**config.mk**
```make
export PLATFORM = ihp-sg13g2
export DESIGN_NAME = fault_fsm_param
export DESIGN_NICKNAME = d
export VERILOG_FILES = /design/src/rtl/fault_fsm_pkg.sv /design/src/rtl/fault_cell_scan.sv /design/src/rtl/fault_fsm_param.sv
export SDC_FILE = /design/constraint.sdc
export NUM_CORES = 1
export LEC_CHECK = 0
export BUFFER_PORTS_ARGS = -buffer_cell sg13g2_buf_2
export CORE_MARGIN = 22
export CORE_UTILIZATION = 60
export DETAILED_ROUTE_END_ITERATION = 7
export GPL_TIMING_DRIVEN = 0
export PLACE_DENSITY = 0.81
export SLEW_MARGIN = 10
export SYNTH_ARGS = -nofsm -noshare
export SYNTH_HDL_FRONTEND = slang
export SYNTH_SLANG_ARGS = --single-unit
```
**constraint.sdc**
```tcl
create_clock -name clk -period 14.2 [get_ports clk]
set_input_delay 2.13 -clock clk [delete_from_list [all_inputs] [get_ports clk]]
set_output_delay 2.13 -clock clk [all_outputs]
set_load 0.02 [all_outputs]
```
**src/rtl/fault_fsm_pkg.sv**
```systemverilog
// Shared types and constants for the battery-pack fault supervisor.
// Latency: none (declarations only).
// Backpressure: none.
package fault_fsm_pkg;

    // Supervisor states; the encoding is visible on the state output port.
    typedef enum logic [1:0] {
        NORMAL   = 2'b00,
        WARNING  = 2'b01,
        FAULT    = 2'b10,
        SHUTDOWN = 2'b11
    } fsm_state_t;

    // Bit positions inside fault_flags {IMB,OC,OT,UV,OV}.
    localparam int FLAG_OV   = 0;
    localparam int FLAG_UV   = 1;
    localparam int FLAG_OT   = 2;
    localparam int FLAG_OC   = 3;
    localparam int FLAG_IMB  = 4;
    localparam int NUM_FLAGS = 5;

    // First-fault codes, listed in priority order (OV highest).
    localparam logic [2:0] CODE_NONE = 3'd0;
    localparam logic [2:0] CODE_OV   = 3'd1;
    localparam logic [2:0] CODE_UV   = 3'd2;
    localparam logic [2:0] CODE_OT   = 3'd3;
    localparam logic [2:0] CODE_OC   = 3'd4;
    localparam logic [2:0] CODE_IMB  = 3'd5;

endpackage

```
**src/rtl/fault_cell_scan.sv**
```systemverilog
// Per-cell threshold scan: ov/uv/ot, voltage max/min and unmasked count over unmasked cells.
// Latency: purely combinational.
// Backpressure: none; evaluates the current inputs every cycle.
module fault_cell_scan
    import fault_fsm_pkg::*;
#(
    parameter int N_CELLS = 4,
    parameter int V_W     = 16,
    parameter int T_W     = 8,
    parameter int OV_MV   = 4200,
    parameter int UV_MV   = 2800,
    parameter int OT_C    = 60
) (
    input  logic [N_CELLS-1:0][V_W-1:0]     cell_voltage,
    input  logic [N_CELLS-1:0][T_W-1:0]     temp_flag,
    input  logic [N_CELLS-1:0]              mask,
    output logic                            ov,
    output logic                            uv,
    output logic                            ot,
`ifdef FAULT_LOG_EN
    output logic [$clog2(N_CELLS)-1:0]      ov_idx,
    output logic [$clog2(N_CELLS)-1:0]      uv_idx,
    output logic [$clog2(N_CELLS)-1:0]      ot_idx,
`endif
    output logic [V_W-1:0]                  v_max,
    output logic [V_W-1:0]                  v_min,
    output logic [$clog2(N_CELLS+1)-1:0]    n_unmasked
);

    localparam int IDX_W = $clog2(N_CELLS);
    localparam int CNT_W = $clog2(N_CELLS + 1);

    localparam logic [V_W-1:0] OV_V = V_W'(OV_MV);
    localparam logic [V_W-1:0] UV_V = V_W'(UV_MV);
    localparam logic [T_W-1:0] OT_T = T_W'(OT_C);

    // Walk the cells low to high; the first hit of each kind fixes its index.
    always_comb begin
        ov         = 1'b0;
        uv         = 1'b0;
        ot         = 1'b0;
        v_max      = '0;
        v_min      = '1;
        n_unmasked = '0;
`ifdef FAULT_LOG_EN
        ov_idx     = '0;
        uv_idx     = '0;
        ot_idx     = '0;
`endif
        for (int i = 0; i < N_CELLS; i++) begin
            if (!mask[i]) begin
                n_unmasked = n_unmasked + CNT_W'(1);
                if (cell_voltage[i] > v_max) v_max = cell_voltage[i];
                if (cell_voltage[i] < v_min) v_min = cell_voltage[i];
`ifdef FAULT_LOG_EN
                if (cell_voltage[i] > OV_V && !ov) ov_idx = IDX_W'(i);
                if (cell_voltage[i] < UV_V && !uv) uv_idx = IDX_W'(i);
                if (temp_flag[i] > OT_T && !ot)    ot_idx = IDX_W'(i);
`endif
                if (cell_voltage[i] > OV_V) ov = 1'b1;
                if (cell_voltage[i] < UV_V) uv = 1'b1;
                if (temp_flag[i] > OT_T)    ot = 1'b1;
            end
        end
    end

endmodule

```
**src/rtl/fault_fsm_param.sv**
```systemverilog
// N-cell pack fault supervisor (Moore FSM with persistence/recovery counters); FAULT_LOG_EN adds a first-fault log.
// Latency: flags and state update one clk edge after the inputs are sampled.
// Backpressure: none; inputs are sampled every cycle, clear is a level.
module fault_fsm_param
    import fault_fsm_pkg::*;
#(
    parameter int N_CELLS        = 4,
    parameter int V_W            = 16,
    parameter int I_W            = 16,
    parameter int T_W            = 8,
    parameter int OV_MV          = 4200,
    parameter int UV_MV          = 2800,
    parameter int OT_C           = 60,
    parameter int OC_MA          = 1000,
    parameter int IMB_MV         = 100,
    parameter int FAULT_CYCLES   = 3,
    parameter int SHUT_CYCLES    = 6,
    parameter int RECOVER_CYCLES = 4
) (
    input  logic                            clk,
    input  logic                            reset,
    input  logic [N_CELLS-1:0][V_W-1:0]     cell_voltage,
    input  logic [I_W-1:0]                  current,
    input  logic [N_CELLS-1:0][T_W-1:0]     temp_flag,
    input  logic [N_CELLS-1:0]              mask,
    input  logic                            clear,
    output logic [1:0]                      state,
    output logic                            shutdown_signal,
    output logic [NUM_FLAGS-1:0]            fault_flags,
    output logic [2:0]                      first_fault_code,
    output logic [$clog2(N_CELLS)-1:0]      first_fault_cell
);

    localparam int IDX_W  = $clog2(N_CELLS);
    localparam int CNT_W  = $clog2(N_CELLS + 1);
    localparam int FCNT_W = $clog2(SHUT_CYCLES + 1);
    localparam int CCNT_W = $clog2(RECOVER_CYCLES + 1);

    localparam logic [V_W-1:0]    IMB_V     = V_W'(IMB_MV);
    localparam logic [I_W-1:0]    OC_I      = I_W'(OC_MA);
    localparam logic [FCNT_W-1:0] FAULT_LIM = FCNT_W'(FAULT_CYCLES);
    localparam logic [FCNT_W-1:0] SHUT_LIM  = FCNT_W'(SHUT_CYCLES);
    localparam logic [CCNT_W-1:0] REC_LIM   = CCNT_W'(RECOVER_CYCLES);

    fsm_state_t            state_q, state_d;
    logic [FCNT_W-1:0]     flt_cnt, flt_cnt_next;
    logic [CCNT_W-1:0]     clean_cnt, clean_cnt_next;
    logic [NUM_FLAGS-1:0]  raw;
    logic                  any_raw;

    logic                  ov, uv, ot;
    logic [V_W-1:0]        v_max, v_min;
    logic [CNT_W-1:0]      n_unmasked;
`ifdef FAULT_LOG_EN
    logic [IDX_W-1:0]      ov_idx, uv_idx, ot_idx;
`endif

    fault_cell_scan #(
        .N_CELLS (N_CELLS),
        .V_W     (V_W),
        .T_W     (T_W),
        .OV_MV   (OV_MV),
        .UV_MV   (UV_MV),
        .OT_C    (OT_C)
    ) u_scan (
        .cell_voltage (cell_voltage),
        .temp_flag    (temp_flag),
        .mask         (mask),
        .ov           (ov),
        .uv           (uv),
        .ot           (ot),
`ifdef FAULT_LOG_EN
        .ov_idx       (ov_idx),
        .uv_idx       (uv_idx),
        .ot_idx       (ot_idx),
`endif
        .v_max        (v_max),
        .v_min        (v_min),
        .n_unmasked   (n_unmasked)
    );

    // Raw fault vector from this cycle's inputs; imbalance needs two or more live cells.
    always_comb begin
        raw           = '0;
        raw[FLAG_OV]  = ov;
        raw[FLAG_UV]  = uv;
        raw[FLAG_OT]  = ot;
        raw[FLAG_OC]  = current > OC_I;
        raw[FLAG_IMB] = (n_unmasked > CNT_W'(1)) && ((v_max - v_min) > IMB_V);
        any_raw       = |raw;
    end

    // Persistence counters: faulty run length (saturating) and clean run length inside FAULT.
    always_comb begin
        flt_cnt_next   = '0;
        clean_cnt_next = '0;
        if (any_raw) begin
            flt_cnt_next = (flt_cnt >= SHUT_LIM) ? SHUT_LIM : flt_cnt + FCNT_W'(1);
        end
        if (state_q == FAULT && !any_raw) begin
            clean_cnt_next = (clean_cnt >= REC_LIM) ? REC_LIM : clean_cnt + CCNT_W'(1);
        end
    end

    // Next-state decision: at most one step per edge, driven by post-update counts.
    always_comb begin
        state_d = state_q;
        case (state_q)
            NORMAL: begin
                if (any_raw) state_d = WARNING;
            end
            WARNING: begin
                if (!any_raw)                       state_d = NORMAL;
                else if (flt_cnt_next >= FAULT_LIM) state_d = FAULT;
            end
            FAULT: begin
                if (flt_cnt_next >= SHUT_LIM)        state_d = SHUTDOWN;
                else if (clean_cnt_next >= REC_LIM)  state_d = NORMAL;
            end
            SHUTDOWN: begin
                if (clear && !any_raw) state_d = NORMAL;
            end
            default: state_d = NORMAL;
        endcase
    end

    // State register.
    always_ff @(posedge clk) begin
        if (!reset) state_q <= NORMAL;
        else        state_q <= state_d;
    end

    // Counter and flag registers; any return to NORMAL starts the counters afresh.
    always_ff @(posedge clk) begin
        if (!reset) begin
            flt_cnt     <= '0;
            clean_cnt   <= '0;
            fault_flags <= '0;
        end else begin
            flt_cnt     <= (state_d == NORMAL) ? '0 : flt_cnt_next;
            clean_cnt   <= (state_d == FAULT) ? clean_cnt_next : '0;
            fault_flags <= raw;
        end
    end

    // Moore outputs decoded from the registered state only.
    always_comb begin
        state           = state_q;
        shutdown_signal = (state_q == SHUTDOWN);
    end

`ifdef FAULT_LOG_EN
    logic             log_held;
    logic [2:0]       log_code, new_code;
    logic [IDX_W-1:0] log_cell, new_cell;

    // Highest-priority active fault and the lowest unmasked cell that shows it.
    always_comb begin
        new_code = CODE_IMB;
        new_cell = '0;
        if (raw[FLAG_OV]) begin
            new_code = CODE_OV;
            new_cell = ov_idx;
        end else if (raw[FLAG_UV]) begin
            new_code = CODE_UV;
            new_cell = uv_idx;
        end else if (raw[FLAG_OT]) begin
            new_code = CODE_OT;
            new_cell = ot_idx;
        end else if (raw[FLAG_OC]) begin
            new_code = CODE_OC;
        end
    end

    // Log captures the first NORMAL->WARNING cause and holds until reset or an accepted clear.
    always_ff @(posedge clk) begin
        if (!reset || (state_q == SHUTDOWN && state_d == NORMAL)) begin
            log_held <= 1'b0;
            log_code <= CODE_NONE;
            log_cell <= '0;
        end else if (state_q == NORMAL && state_d == WARNING && !log_held) begin
            log_held <= 1'b1;
            log_code <= new_code;
            log_cell <= new_cell;
        end
    end

    assign first_fault_code = log_code;
    assign first_fault_cell = log_cell;
`else
    assign first_fault_code = CODE_NONE;
    assign first_fault_cell = '0;
`endif

endmodule

```
# Yosys cells after proc, flatten, opt, wreduce, memory -nomap -nowiden
# Cells that the tools add are included.
[word_totals]
reg_bits = 13
in_bits = 119
output_inout_bits = 13
word_cells = 107
[op_classes]
add_sub_neg = 6
magnitude_cmp = 28
eq_ne = 4
muxes = 55
bitwise_logic = 1
n_reduce_logical = 9
[op_table]
columns = ["cell", "count"]
rows = [
  ["$mux W16", 16],
  ["$gt A16 B13 Y1 const B", 4],
  ["$lt A16 B12 Y1 const B", 4],
  ["$gt A16 B16 Y1", 3],
  ["$lt A16 B16 Y1", 3],
  ["$gt A8 B6 Y1 const B", 4],
  ["$mux W1", 25],
  ["$mux W3", 7],
  ["$gt A16 B1 Y1 const B", 1],
  ["$gt A16 B10 Y1 const B", 1],
  ["$gt A16 B7 Y1 const B", 1],
  ["$lt A16 B16 Y1 const B", 1],
  ["$sub A16 B16 Y16", 1],
  ["$add A3 B1 Y3 const B", 4],
  ["$ge A3 B3 Y1 const B", 4],
  ["$mux W2", 6],
  ["$pmux W2 S4", 1],
  ["$eq A2 B2 Y1 const B", 3],
  ["$reduce_or A5 Y1", 1],
  ["$logic_not A2 Y1", 2],
  ["$ge A3 B2 Y1 const B", 1],
  ["$gt A3 B1 Y1 const B", 1],
  ["$logic_and A1 B1 Y1", 3],
  ["$add A1 B1 Y2 const B", 1],
  ["other kinds (5)", 5],
]

# Longest topological paths before layout
# Gate-level depths: netlist (run 1).
[logic_depth]
depth_word = 25
depth_mapped = 38
ltp_nobuf = 28

# By module
# A second synthesis (run 1) with hierarchy kept.
[unflattened]
hier_cells = 1255
area_unflattened_um2 = 12754.0
[by_module_without_submodules]
columns = ["mod", "n_inst", "cells_each", "area_each_um2", "seq_area_each_um2"]
rows = [
  ["fault_cell_scan", 1, 1044, 10188.5, 0.0],
  ["fault_fsm_param", 1, 211, 2565.5, 636.9],
]

# Worst setup path before layout (run 1)
# OpenSTA, ideal clock, no wires.
[synth_timing]
path_kind = "input port to flip-flop"
startpoint = "in cell_voltage[20] in the netlist's numbering"
endpoint = "reg clean_cnt[1]"
setup_time_ps = 123
arrival_time_ps = 6339
t_required_ps = 14077
setup_slack_ps = 7738
cell_stages = 35
n_path_buf = 7
path_cell_list = "buf_8 -> or2_1 -> a221oi_1 -> and3_1 -> o21ai_1 -> a221oi_1 -> a221oi_1 -> buf_4 -> buf_8 -> a21o_1 -> a221oi_1 -> and3_2 -> a221oi_1 -> nand3_1 -> buf_4 -> nand2_2 -> mux2_1 -> buf_4 -> xnor2_1 -> and4_1 -> a221oi_1 -> buf_2 -> nor2_2 -> buf_8 -> mux2_1 -> a21o_1 -> a221oi_1 -> o21ai_1 -> and3_1 -> a221oi_1 -> nand4_1 -> a21o_1 -> nor4_2 -> nand4_1 -> nor2_1"
[synth_via]
elab_chain_len = 22
word_cells_on_any_way = 53
classes_between = "1 x add/sub; 12 x order compare; 1 x eq/ne; 33 x mux; 6 x reduce/logical"
[synth_rtl]
columns = ["item", "line", "text"]
rows = [
  ["start: declaration", "fault_fsm_param.sv:22", "input logic [N_CELLS-1:0][V_W-1:0] cell_voltage,"],
  ["$gt A16 B16 Y1 / $lt A16 B16 Y1 (equally long branches)", "fault_cell_scan.sv:53, fault_cell_scan.sv:54", ""],
  ["$mux W16 (on tied branches)", "fault_cell_scan.sv:53, fault_cell_scan.sv:54", ""],
  ["$mux W16", "fault_cell_scan.sv:51", "if (!mask[i]) begin"],
  ["$gt A16 B16 Y1 / $lt A16 B16 Y1 (equally long branches)", "fault_cell_scan.sv:53, fault_cell_scan.sv:54", ""],
  ["$mux W16 (on tied branches)", "fault_cell_scan.sv:53, fault_cell_scan.sv:54", ""],
  ["$mux W16", "fault_cell_scan.sv:51", ""],
  ["$gt A16 B16 Y1 / $lt A16 B16 Y1 (equally long branches)", "fault_cell_scan.sv:53, fault_cell_scan.sv:54", ""],
  ["$mux W16 (on tied branches)", "fault_cell_scan.sv:53, fault_cell_scan.sv:54", ""],
  ["(+6 left out)", "n/a", ""],
  ["$logic_and A1 B1 Y1", "fault_fsm_param.sv:100", "if (state_q == FAULT && !any_raw) begin"],
  ["$mux W3", "fault_fsm_param.sv:100", ""],
  ["$ge A3 B3 Y1", "fault_fsm_param.sv:118", "else if (clean_cnt_next >= REC_LIM) state_d = NORMAL;"],
  ["$mux W2", "fault_fsm_param.sv:118", ""],
  ["$mux W2", "fault_fsm_param.sv:117", "if (flt_cnt_next >= SHUT_LIM) state_d = SHUTDOWN;"],
  ["$pmux W2 S4", "fault_fsm_param.sv:108", "case (state_q)"],
  ["$eq A2 B2 Y1", "fault_fsm_param.sv:141", "clean_cnt <= (state_d == FAULT) ? clean_cnt_next : '0;"],
  ["$reduce_and A2 Y1 (no source line)", "n/a", ""],
  ["end signal: assignment", "fault_fsm_param.sv:141", ""],
  ["end: declaration", "fault_fsm_param.sv:47", "logic [CCNT_W-1:0] clean_cnt, clean_cnt_next;"],
]
# Mark *: on every way between the ends. The rest lies on a longest branch, timed or not.
# A chain may end at the register's enable or synchronous reset.

# Worst setup path after layout (run 1)
[layout_timing]
startpoint = "in mask[0]"
endpoint = "reg clean_cnt[0]"
[layout_via]
elab_chain_len = 23
word_cells_on_any_way = 70
classes_between = "4 x add/sub; 11 x order compare; 1 x eq/ne; 48 x mux; 6 x reduce/logical"
[layout_rtl]
columns = ["item", "line", "text"]
rows = [
  ["start: declaration", "fault_fsm_param.sv:25", "input logic [N_CELLS-1:0] mask,"],
  ["$mux W16", "fault_cell_scan.sv:51", ""],
  ["$gt A16 B16 Y1 / $lt A16 B16 Y1 (equally long branches)", "fault_cell_scan.sv:53, fault_cell_scan.sv:54", ""],
  ["$mux W16 (on tied branches)", "fault_cell_scan.sv:53, fault_cell_scan.sv:54", ""],
  ["$mux W16", "fault_cell_scan.sv:51", ""],
  ["$gt A16 B16 Y1 / $lt A16 B16 Y1 (equally long branches)", "fault_cell_scan.sv:53, fault_cell_scan.sv:54", ""],
  ["$mux W16 (on tied branches)", "fault_cell_scan.sv:53, fault_cell_scan.sv:54", ""],
  ["$mux W16", "fault_cell_scan.sv:51", ""],
  ["$gt A16 B16 Y1 / $lt A16 B16 Y1 (equally long branches)", "fault_cell_scan.sv:53, fault_cell_scan.sv:54", ""],
  ["(+7 left out)", "n/a", ""],
  ["$logic_and A1 B1 Y1", "fault_fsm_param.sv:100", ""],
  ["$mux W3", "fault_fsm_param.sv:100", ""],
  ["$ge A3 B3 Y1", "fault_fsm_param.sv:118", ""],
  ["$mux W2", "fault_fsm_param.sv:118", ""],
  ["$mux W2", "fault_fsm_param.sv:117", ""],
  ["$pmux W2 S4", "fault_fsm_param.sv:108", ""],
  ["$eq A2 B2 Y1", "fault_fsm_param.sv:141", ""],
  ["$reduce_and A2 Y1 (no source line)", "n/a", ""],
]
# Marked as above.

==> results of run 1 <==
==> report_power, final <==
part | switching (mW) | internal, mW | total (mW)
registers | 0.000901 | 0.0515 | 0.0524
clock network | 0.00841 | 0.0158 | 0.0245
logic | 0.184 | 0.132 | 0.317
total | 0.193 | 0.200 | 0.394
==> cell usage after synthesis (2+ instances only) <==
master,number,area [um2]
nor2_1,163,1180
o21ai_1,160,1450
nand2_1,147,1070
a21oi_1,125,1130
buf_1,76,552
inv_1,67,365
mux2_1,58,1050
nor3_1,51,463
and2_1,49,445
nand3_1,46,417
nand2b_1,44,399
a221oi_1,42,610
a22oi_1,42,456
xnor2_1,41,595
a21o_1,40,508
or2_1,40,363
buf_2,33,299
nand4_1,32,348
nor2b_1,32,290
buf_4,26,377
nor4_1,16,174
and4_1,14,203
buf_8,14,330
dfrbpq_1,13,637
xor2_1,12,174
and3_1,10,127
or3_1,9,114
or4_1,8,116
nand3b_1,7,88.9
nor2_2,5,54.4
nor2b_2,4,50.8
a21oi_2,3,43.5
nand2_2,3,32.7
and3_2,2,25.4
mux2_2,2,39.9
nor3_2,2,32.7
nor4_2,2,43.5
==> through the flow <==
| stage | utilization (%) | instance area, um2 | power (mW) | std cells |
|---|---|---|---|---|
| 6_report | 67.5 | 16300 | 0.394 | 1640 |
| 5_1_grt | 67.5 | 16300 | 0.422 | 1640 |
| 2_1_floorplan | - | 14800 | 0.284 | 1461 |
| 4_1_cts | 67.5 | 16300 | 0.386 | 1640 |
| 3_3_place_gp | 64.4 | 15600 | 0.342 | 1542 |
| 3_5_place_dp | 67.2 | 16200 | 0.361 | 1636 |
==> cells by family (layout without fill, tap and decap cells) <==
| logic type | Yosys count | in the layout |
|---|---|---|
| AOI/OAI and AO/OA | 412 | 412 |
| xor gates and xnor gates | 53 | 53 |
| muxes | 60 | 60 |
| buffers and inverters | 217 | 396 |
| DFF | 13 | 13 |
| and+or+nand+nor | 687 | 687 |
| other | 2 | 19 |
==> registers in the layout (all words and copies together), names as in the netlist <==
name and count:
flt_cnt 3, clean_cnt 3, state 2, fault_flags 5
==> worst max path at each step <==
stage                                start                      end  slack (ns)  cells after the start
after floorplan           cell_voltage[20]  clean_cnt[1]$_SDFF_PN0_        7.74                     35
after global placement    cell_voltage[19]  clean_cnt[0]$_SDFF_PN0_        6.88                     36
after detailed placement           mask[0]  clean_cnt[0]$_SDFF_PN0_        5.46                     43
after CTS                          mask[0]  clean_cnt[0]$_SDFF_PN0_        5.53                     43
after global routing               mask[0]  clean_cnt[1]$_SDFF_PN0_        4.94                     43
final                              mask[0]  clean_cnt[0]$_SDFF_PN0_        5.37                     43
==> worst max-delay path, delay by kind of cell <==
kind	cells	cell delay, ns
buffers and inverters	21	3.49
and+or+nand+nor	13	2.05
AOI/OAI and AO/OA	7	0.89
xor gates and xnor gates	2	0.26
==> layer usage <==
metal | vias to the layer above | GRT usage, % | routed length [um] | share of wire, %
Metal1 | 5403 | - | - | -
Metal2 | 5097 | 35.7 | 19600 | 44
Metal3 | 912 | 21.0 | 18600 | 42
Metal4 | 28 | 2.76 | 6430 | 14
Metal5 | - | 0 | 146 | 0.33
==> final cells by class <==
class	count	area [um2]	share of cell area, %
Buffer	149	1560	9.55
Clock buffer	3	70.8	0.434
Clock inverter	1	5.44	0.0334
Inverter	68	372	2.28
Multi-Input combinational cell	1212	12100	74.3
Sequential cell	13	637	3.90
Tie cell	19	138	0.845
Timing Repair Buffer	175	1420	8.68
==> flow_summary.yaml, run 1 <==
floorplanning:
  nWellTaps: 0
  die_area_um2: 40200
  start_util_pct: 60.8
  die_y_um: 201
  num_io_pins: 132
  coreArea_um2: 24200
  fp.dieW_um: 201
  rows: 41
placed_design:
  portBuffers: 81
  place_ws_ns: 5.46
  place_congestion: 0.579
  place.detailed.hpwl_um: 38700
finish:
  fin_nets: 1760
  fill_cells: 1400
  layout_commonest_cell: "buf_1"
  diodes: 0
  drive_above_1_share_pct: 11.1
  mostFrequentLayoutCells: "buf_1, nor2_1, o21ai_1"
  syn_to_final_growth_pct: 11.0
global_routing:
  antenna_found_initial: 0
  grt-ovfl-total: 0
  grt_usage_pct: 14.4
  grt_max_degree: 9
  grt_pass1_vias: 10400
  grt_pass1_wl_um: 67800
synthesis:
  synth.area.mux_share_pct: 7.43
  synthSimpleGateAreaFrac_pct: 41.2
  yosysWarnings: 1
  synthCells: 1444
  synth_ff_type: "dfrbpq_1"
  synth.distinct_cells: 41
  ys_ff_latch: 13
  seq_area_frac_synth_pct: 4.33
  synth_xor_area_share_pct: 5.23
  synth_comb_area_leader: "simple AND/OR/NAND/NOR gates"
  synthesis.area_um2: 14700
  synth_area_per_cell_um2: 10.2
  synth-compound-area-share_pct: 28.6
sta:
  timing.fmax_ghz: 0.113
  hold_ws_ns: 0.283
  slew_headroom_pct: 86.5
  hold_viol: 0
  finalSetupTns_ns: 0
  worst_pin_slew_ns: 0.337
  skew_ns: 0.000390
  drv_fanout: 0
  finalSetupViolations: 0
  slew_violations: 0
  rsz0062_at_grt: "false"
  min_period_over_period_pct: 62.2
  worst_slack_ns: 5.37
  layout_min_cycle_time_ns: 8.83
clocking:
  h-tree-depth: 1
  post-cts-setup-buffer-count: 0
  ctsResizeCount: 0
  cts_tree: "built"
  numCtsBuffers: 3
  cts_hold_buf: 0
  cts_root_buf: "buf_8"
  clock_path_buffers: 2
  clock_sinks: 13
  clk_latency_ns: 0.13
  clk_pin_slew_worst_paths_ns: 0.03
power:
  powerDensity_nw_per_um2: 24.1
  peakVddDrop_mv: 0.588
  p_leak_nw: 560
detailed_routing:
  routed_wl_um: 44800
  first_pass_iters: 7
  drt.antenna.violating_nets: 0
  avgRoutedWirePerCell_um: 27.3
  detail_route.iter0.violations: 1235
  drcViolationCount: 0
  via_per_inst: 6.98
  vias: 11400
worst_setup_path:
  required_ns: 14.20
  timing.rr.start: "flt_cnt[1]$_SDFF_PP0_"
  r2r-end: "state[0]$_SDFF_PN0_"
  path_class: "input pin to flop"
  reg2reg_slack_ns: 13.39
  r2r_cells: 6
  critPathMaxFanout: 8
  slowest_stage: "nor4_1"
  arrival_ns: 8.83
  crit_path_max_incr_delay_ns: 0.27
  critical_path.startpoint_type: "input pin"
  cp-end-kind: "flop"
  crit_top_cell: "buf_1"
min_path:
  hp-class: "flop to flop"
  hold_path_depth: 1
  hold_end: "clean_cnt[0]$_SDFF_PN0_"
  hold_start: "clean_cnt[0]$_SDFF_PN0_"
run_status:
  status: "finished clean"
flow_run:
  maxCapViolCount: 0
No activity file was read; power rests on OpenSTA's default activity.
==> run 2: changes to the inputs <==
--- a/config.mk
+++ b/config.mk
@@ -5,9 +5,10 @@
 export SDC_FILE = /design/constraint.sdc
 export NUM_CORES = 1
 export LEC_CHECK = 0
+export ABC_AREA = 1
 export BUFFER_PORTS_ARGS = -buffer_cell sg13g2_buf_2
 export CORE_MARGIN = 22
-export CORE_UTILIZATION = 60
+export CORE_UTILIZATION = 54
 export DETAILED_ROUTE_END_ITERATION = 7
 export GPL_TIMING_DRIVEN = 0
 export PLACE_DENSITY = 0.81
==> constraint.sdc (replaced) <==
create_clock -name clk -period 7.2 [get_ports clk]
set_input_delay 1.08 -clock clk [delete_from_list [all_inputs] [get_ports clk]]
set_output_delay 1.08 -clock clk [all_outputs]
set_load 0.02 [all_outputs]
==> run 2 against run 1 <==
Effect of this change:
- combinational power rose by 47%
- count of clock-buffer cells in the layout unchanged
- via count fell by 36%
- hold slack gained 0.041 ns
- clock skew increased by 0.00050 ns
- synthesized cell count fell by 29%
- sequential share of layout area rose by 1.5 points
- flip-flop and latch count stayed put
- first-iteration DRC count decreased by 64%
- clock power increased by 27%
- critical path type unchanged
- largest power group unchanged
- highest routed layer is now Metal4
==> flow_summary.yaml, run 2 <==
worst_setup_path:
  crit_end: "flt_cnt[1]$_SDFF_PP0_"
  timing.rr.start: "clean_cnt[0]$_SDFF_PN0_"
  startpoint: "mask[0]"
  path_class: "input pin to flop"
  crit_top_cell: "nand2_2"
  r2r-end: "flt_cnt[1]$_SDFF_PP0_"
  r2r_cells: 7
  critical_path.startpoint_type: "input pin"
  slowest_stage: "nor4_2"
  arrival_ns: 6.89
  cp-end-kind: "flop"
  crit_path_max_incr_delay_ns: 0.17
  required_ns: 7.26
  critPathMaxFanout: 8
  reg2reg_slack_ns: 6.22
detailed_routing:
  first_pass_iters: 5
  via_per_inst: 5.78
  vias: 7283
  routed_wl_um: 25800
  drcViolationCount: 0
  avgRoutedWirePerCell_um: 20.5
  detail_route.iter0.violations: 442
  drt.antenna.violating_nets: 0
finish:
  regMostFlops: "fault_flags"
  syn_to_final_growth_pct: 25.5
  drive_above_1_share_pct: 21.3
  postLayoutCoreUtil_pct: 69.5
  multi_input_area_um2: 7460
  regArea_um2: 637
  mostFrequentLayoutCells: "nand2_1, nor2_1, inv_1"
  diodes: 0
  layout.cells.non_filler: 1259
  largest_reg_flops: 5
  fill_cells: 983
  layout_commonest_cell: "nand2_1"
  fin_nets: 1379
  reg_top3: "fault_flags (5), clean_cnt (3), flt_cnt (3)"
power:
  p_leak_nw: 379
  powerDensity_nw_per_um2: 52.7
  peakVddDrop_mv: 1.84
sta:
  slew_violations: 0
  hold_viol: 0
  worst_slack_ns: 0.367
  hold_ws_ns: 0.325
  drv_fanout: 0
  timing.fmax_ghz: 0.146
  skew_ns: 0.000891
  min_period_over_period_pct: 94.9
  finalSetupViolations: 0
  slew_headroom_pct: 91.2
  finalSetupTns_ns: 0
  worst_pin_slew_ns: 0.222
  layout_min_cycle_time_ns: 6.83
synthesis:
  synth_top_area_cell: "nand2_1"
  seq_area_frac_synth_pct: 6.83
  synth.distinct_cells: 39
  synth_area_leaders: "nand2_1, nor2_1, o21ai_1, inv_1, dfrbpq_1"
  synth_area_per_cell_um2: 9.06
  synth_common_cells: "nand2_1, nor2_1, inv_1"
  synthCells: 1029
  synth_top_area_share_pct: 19.8
  synth_ff_type: "dfrbpq_1"
  yosysMostFrequentCell: "nand2_1"
  yosysWarnings: 1
  ys_ff_latch: 13
  synthesis.area_um2: 9320
floorplanning:
  rows: 34
  num_io_pins: 132
  start_util_pct: 55.4
  die_y_um: 175
  die_area_um2: 30800
  fp.dieW_um: 175
  coreArea_um2: 16800
  nWellTaps: 0
flow_run:
  maxCapViolCount: 0
global_routing:
  antenna_found_initial: 0
  grt_pass1_vias: 6474
  grt_pass1_wl_um: 38400
  grt_max_degree: 9
  grt_usage_pct: 10.5
  grt-ovfl-total: 0
placed_design:
  place_congestion: 0.524
  place_ws_ns: -0.942
  place.detailed.hpwl_um: 21000
  dp_cells: 1178
  portBuffers: 108
clocking:
  numCtsBuffers: 3
  cts_tree: "built"
  h-tree-depth: 1
  clk_latency_ns: 0.17
  clk_pin_slew_worst_paths_ns: 0.05
  clock_path_buffers: 2
  cts_root_buf: "buf_4"
  clock_sinks: 13
run_status:
  status: "finished clean"
min_path:
  hp-class: "flop to flop"
## run 2: cell families after synthesis
group                  count (synthesis)  synth area share, %
AND/OR/NAND/NOR                      635                 56.5
buffers and inverters                182                 15.5
AO/OA/AOI/OAI                        180                 18.3
XOR/XNOR                              17                 2.65
flip-flops                            13                 6.83
other                                  2                0.156
## run 2: worst min-delay path by stage
stage | startpoint | endpoint | slack (ns) | cells after the start
after detailed placement | clean_cnt[2]$_SDFF_PN0_ | clean_cnt[0]$_SDFF_PN0_ | 0.31 | 3
after CTS | clean_cnt[2]$_SDFF_PN0_ | clean_cnt[0]$_SDFF_PN0_ | 0.33 | 3
final | clean_cnt[2]$_SDFF_PN0_ | clean_cnt[0]$_SDFF_PN0_ | 0.32 | 3
after global routing | clean_cnt[2]$_SDFF_PN0_ | clean_cnt[0]$_SDFF_PN0_ | 0.36 | 3
after global placement | clean_cnt[2]$_SDFF_PN0_ | clean_cnt[0]$_SDFF_PN0_ | 0.32 | 3
after floorplan | clean_cnt[2]$_SDFF_PN0_ | clean_cnt[0]$_SDFF_PN0_ | 0.30 | 3
## run 2: critical path, delay by kind of cell
family | cells | cell delay (ns)
AO/OA/AOI/OAI | 10 | 1.00
buffers and inverters | 19 | 1.69
AND/OR/NAND/NOR | 38 | 3.12
## run 2: metal layers
metal | part of all wire [%] | vias up | routed length [um] | GRT usage (%)
Metal5 | 0 | - | 0 | 0
Metal2 | 53 | 3206 | 13600 | 28.0
Metal1 | - | 3755 | - | -
Metal3 | 39 | 322 | 9950 | 15.0
Metal4 | 8.5 | 0 | 2180 | 0.443
## run 2: metrics by stage
step | instance area [um2] | power [mW]
finish | 11700 | 0.616
global route | 11700 | 0.671
CTS | 10900 | 0.563
detailed placement | 10600 | 0.519
global placement | 10400 | 0.504
floorplan | 9450 | 0.426
## run 2: power breakdown
part	total, mW	internal, mW	switching [mW]
Clock	0.0311	0.0158	0.0152
Combinational	0.467	0.202	0.265
Sequential	0.119	0.113	0.00606
Total	0.616	0.330	0.286
## run 2: area by class of cell
class	instances	share of cell area, %
plain buffers	47	5.92
clock buffers	3	0.372
clock inverters	1	0.0465
inverters	134	6.40
multi-input cells	832	63.8
flip-flops and latches	13	5.44
tie cells	19	1.18
repair buffers	210	16.9
## run 2: timing repair
action                     4_1_cts  5_1_grt
gates resized for setup         18       83
pin swaps                        6       63
hold buffers                     0        0
setup buffers                   31       54
setup endpoints to repair        8        8
hold endpoints to repair         0        0
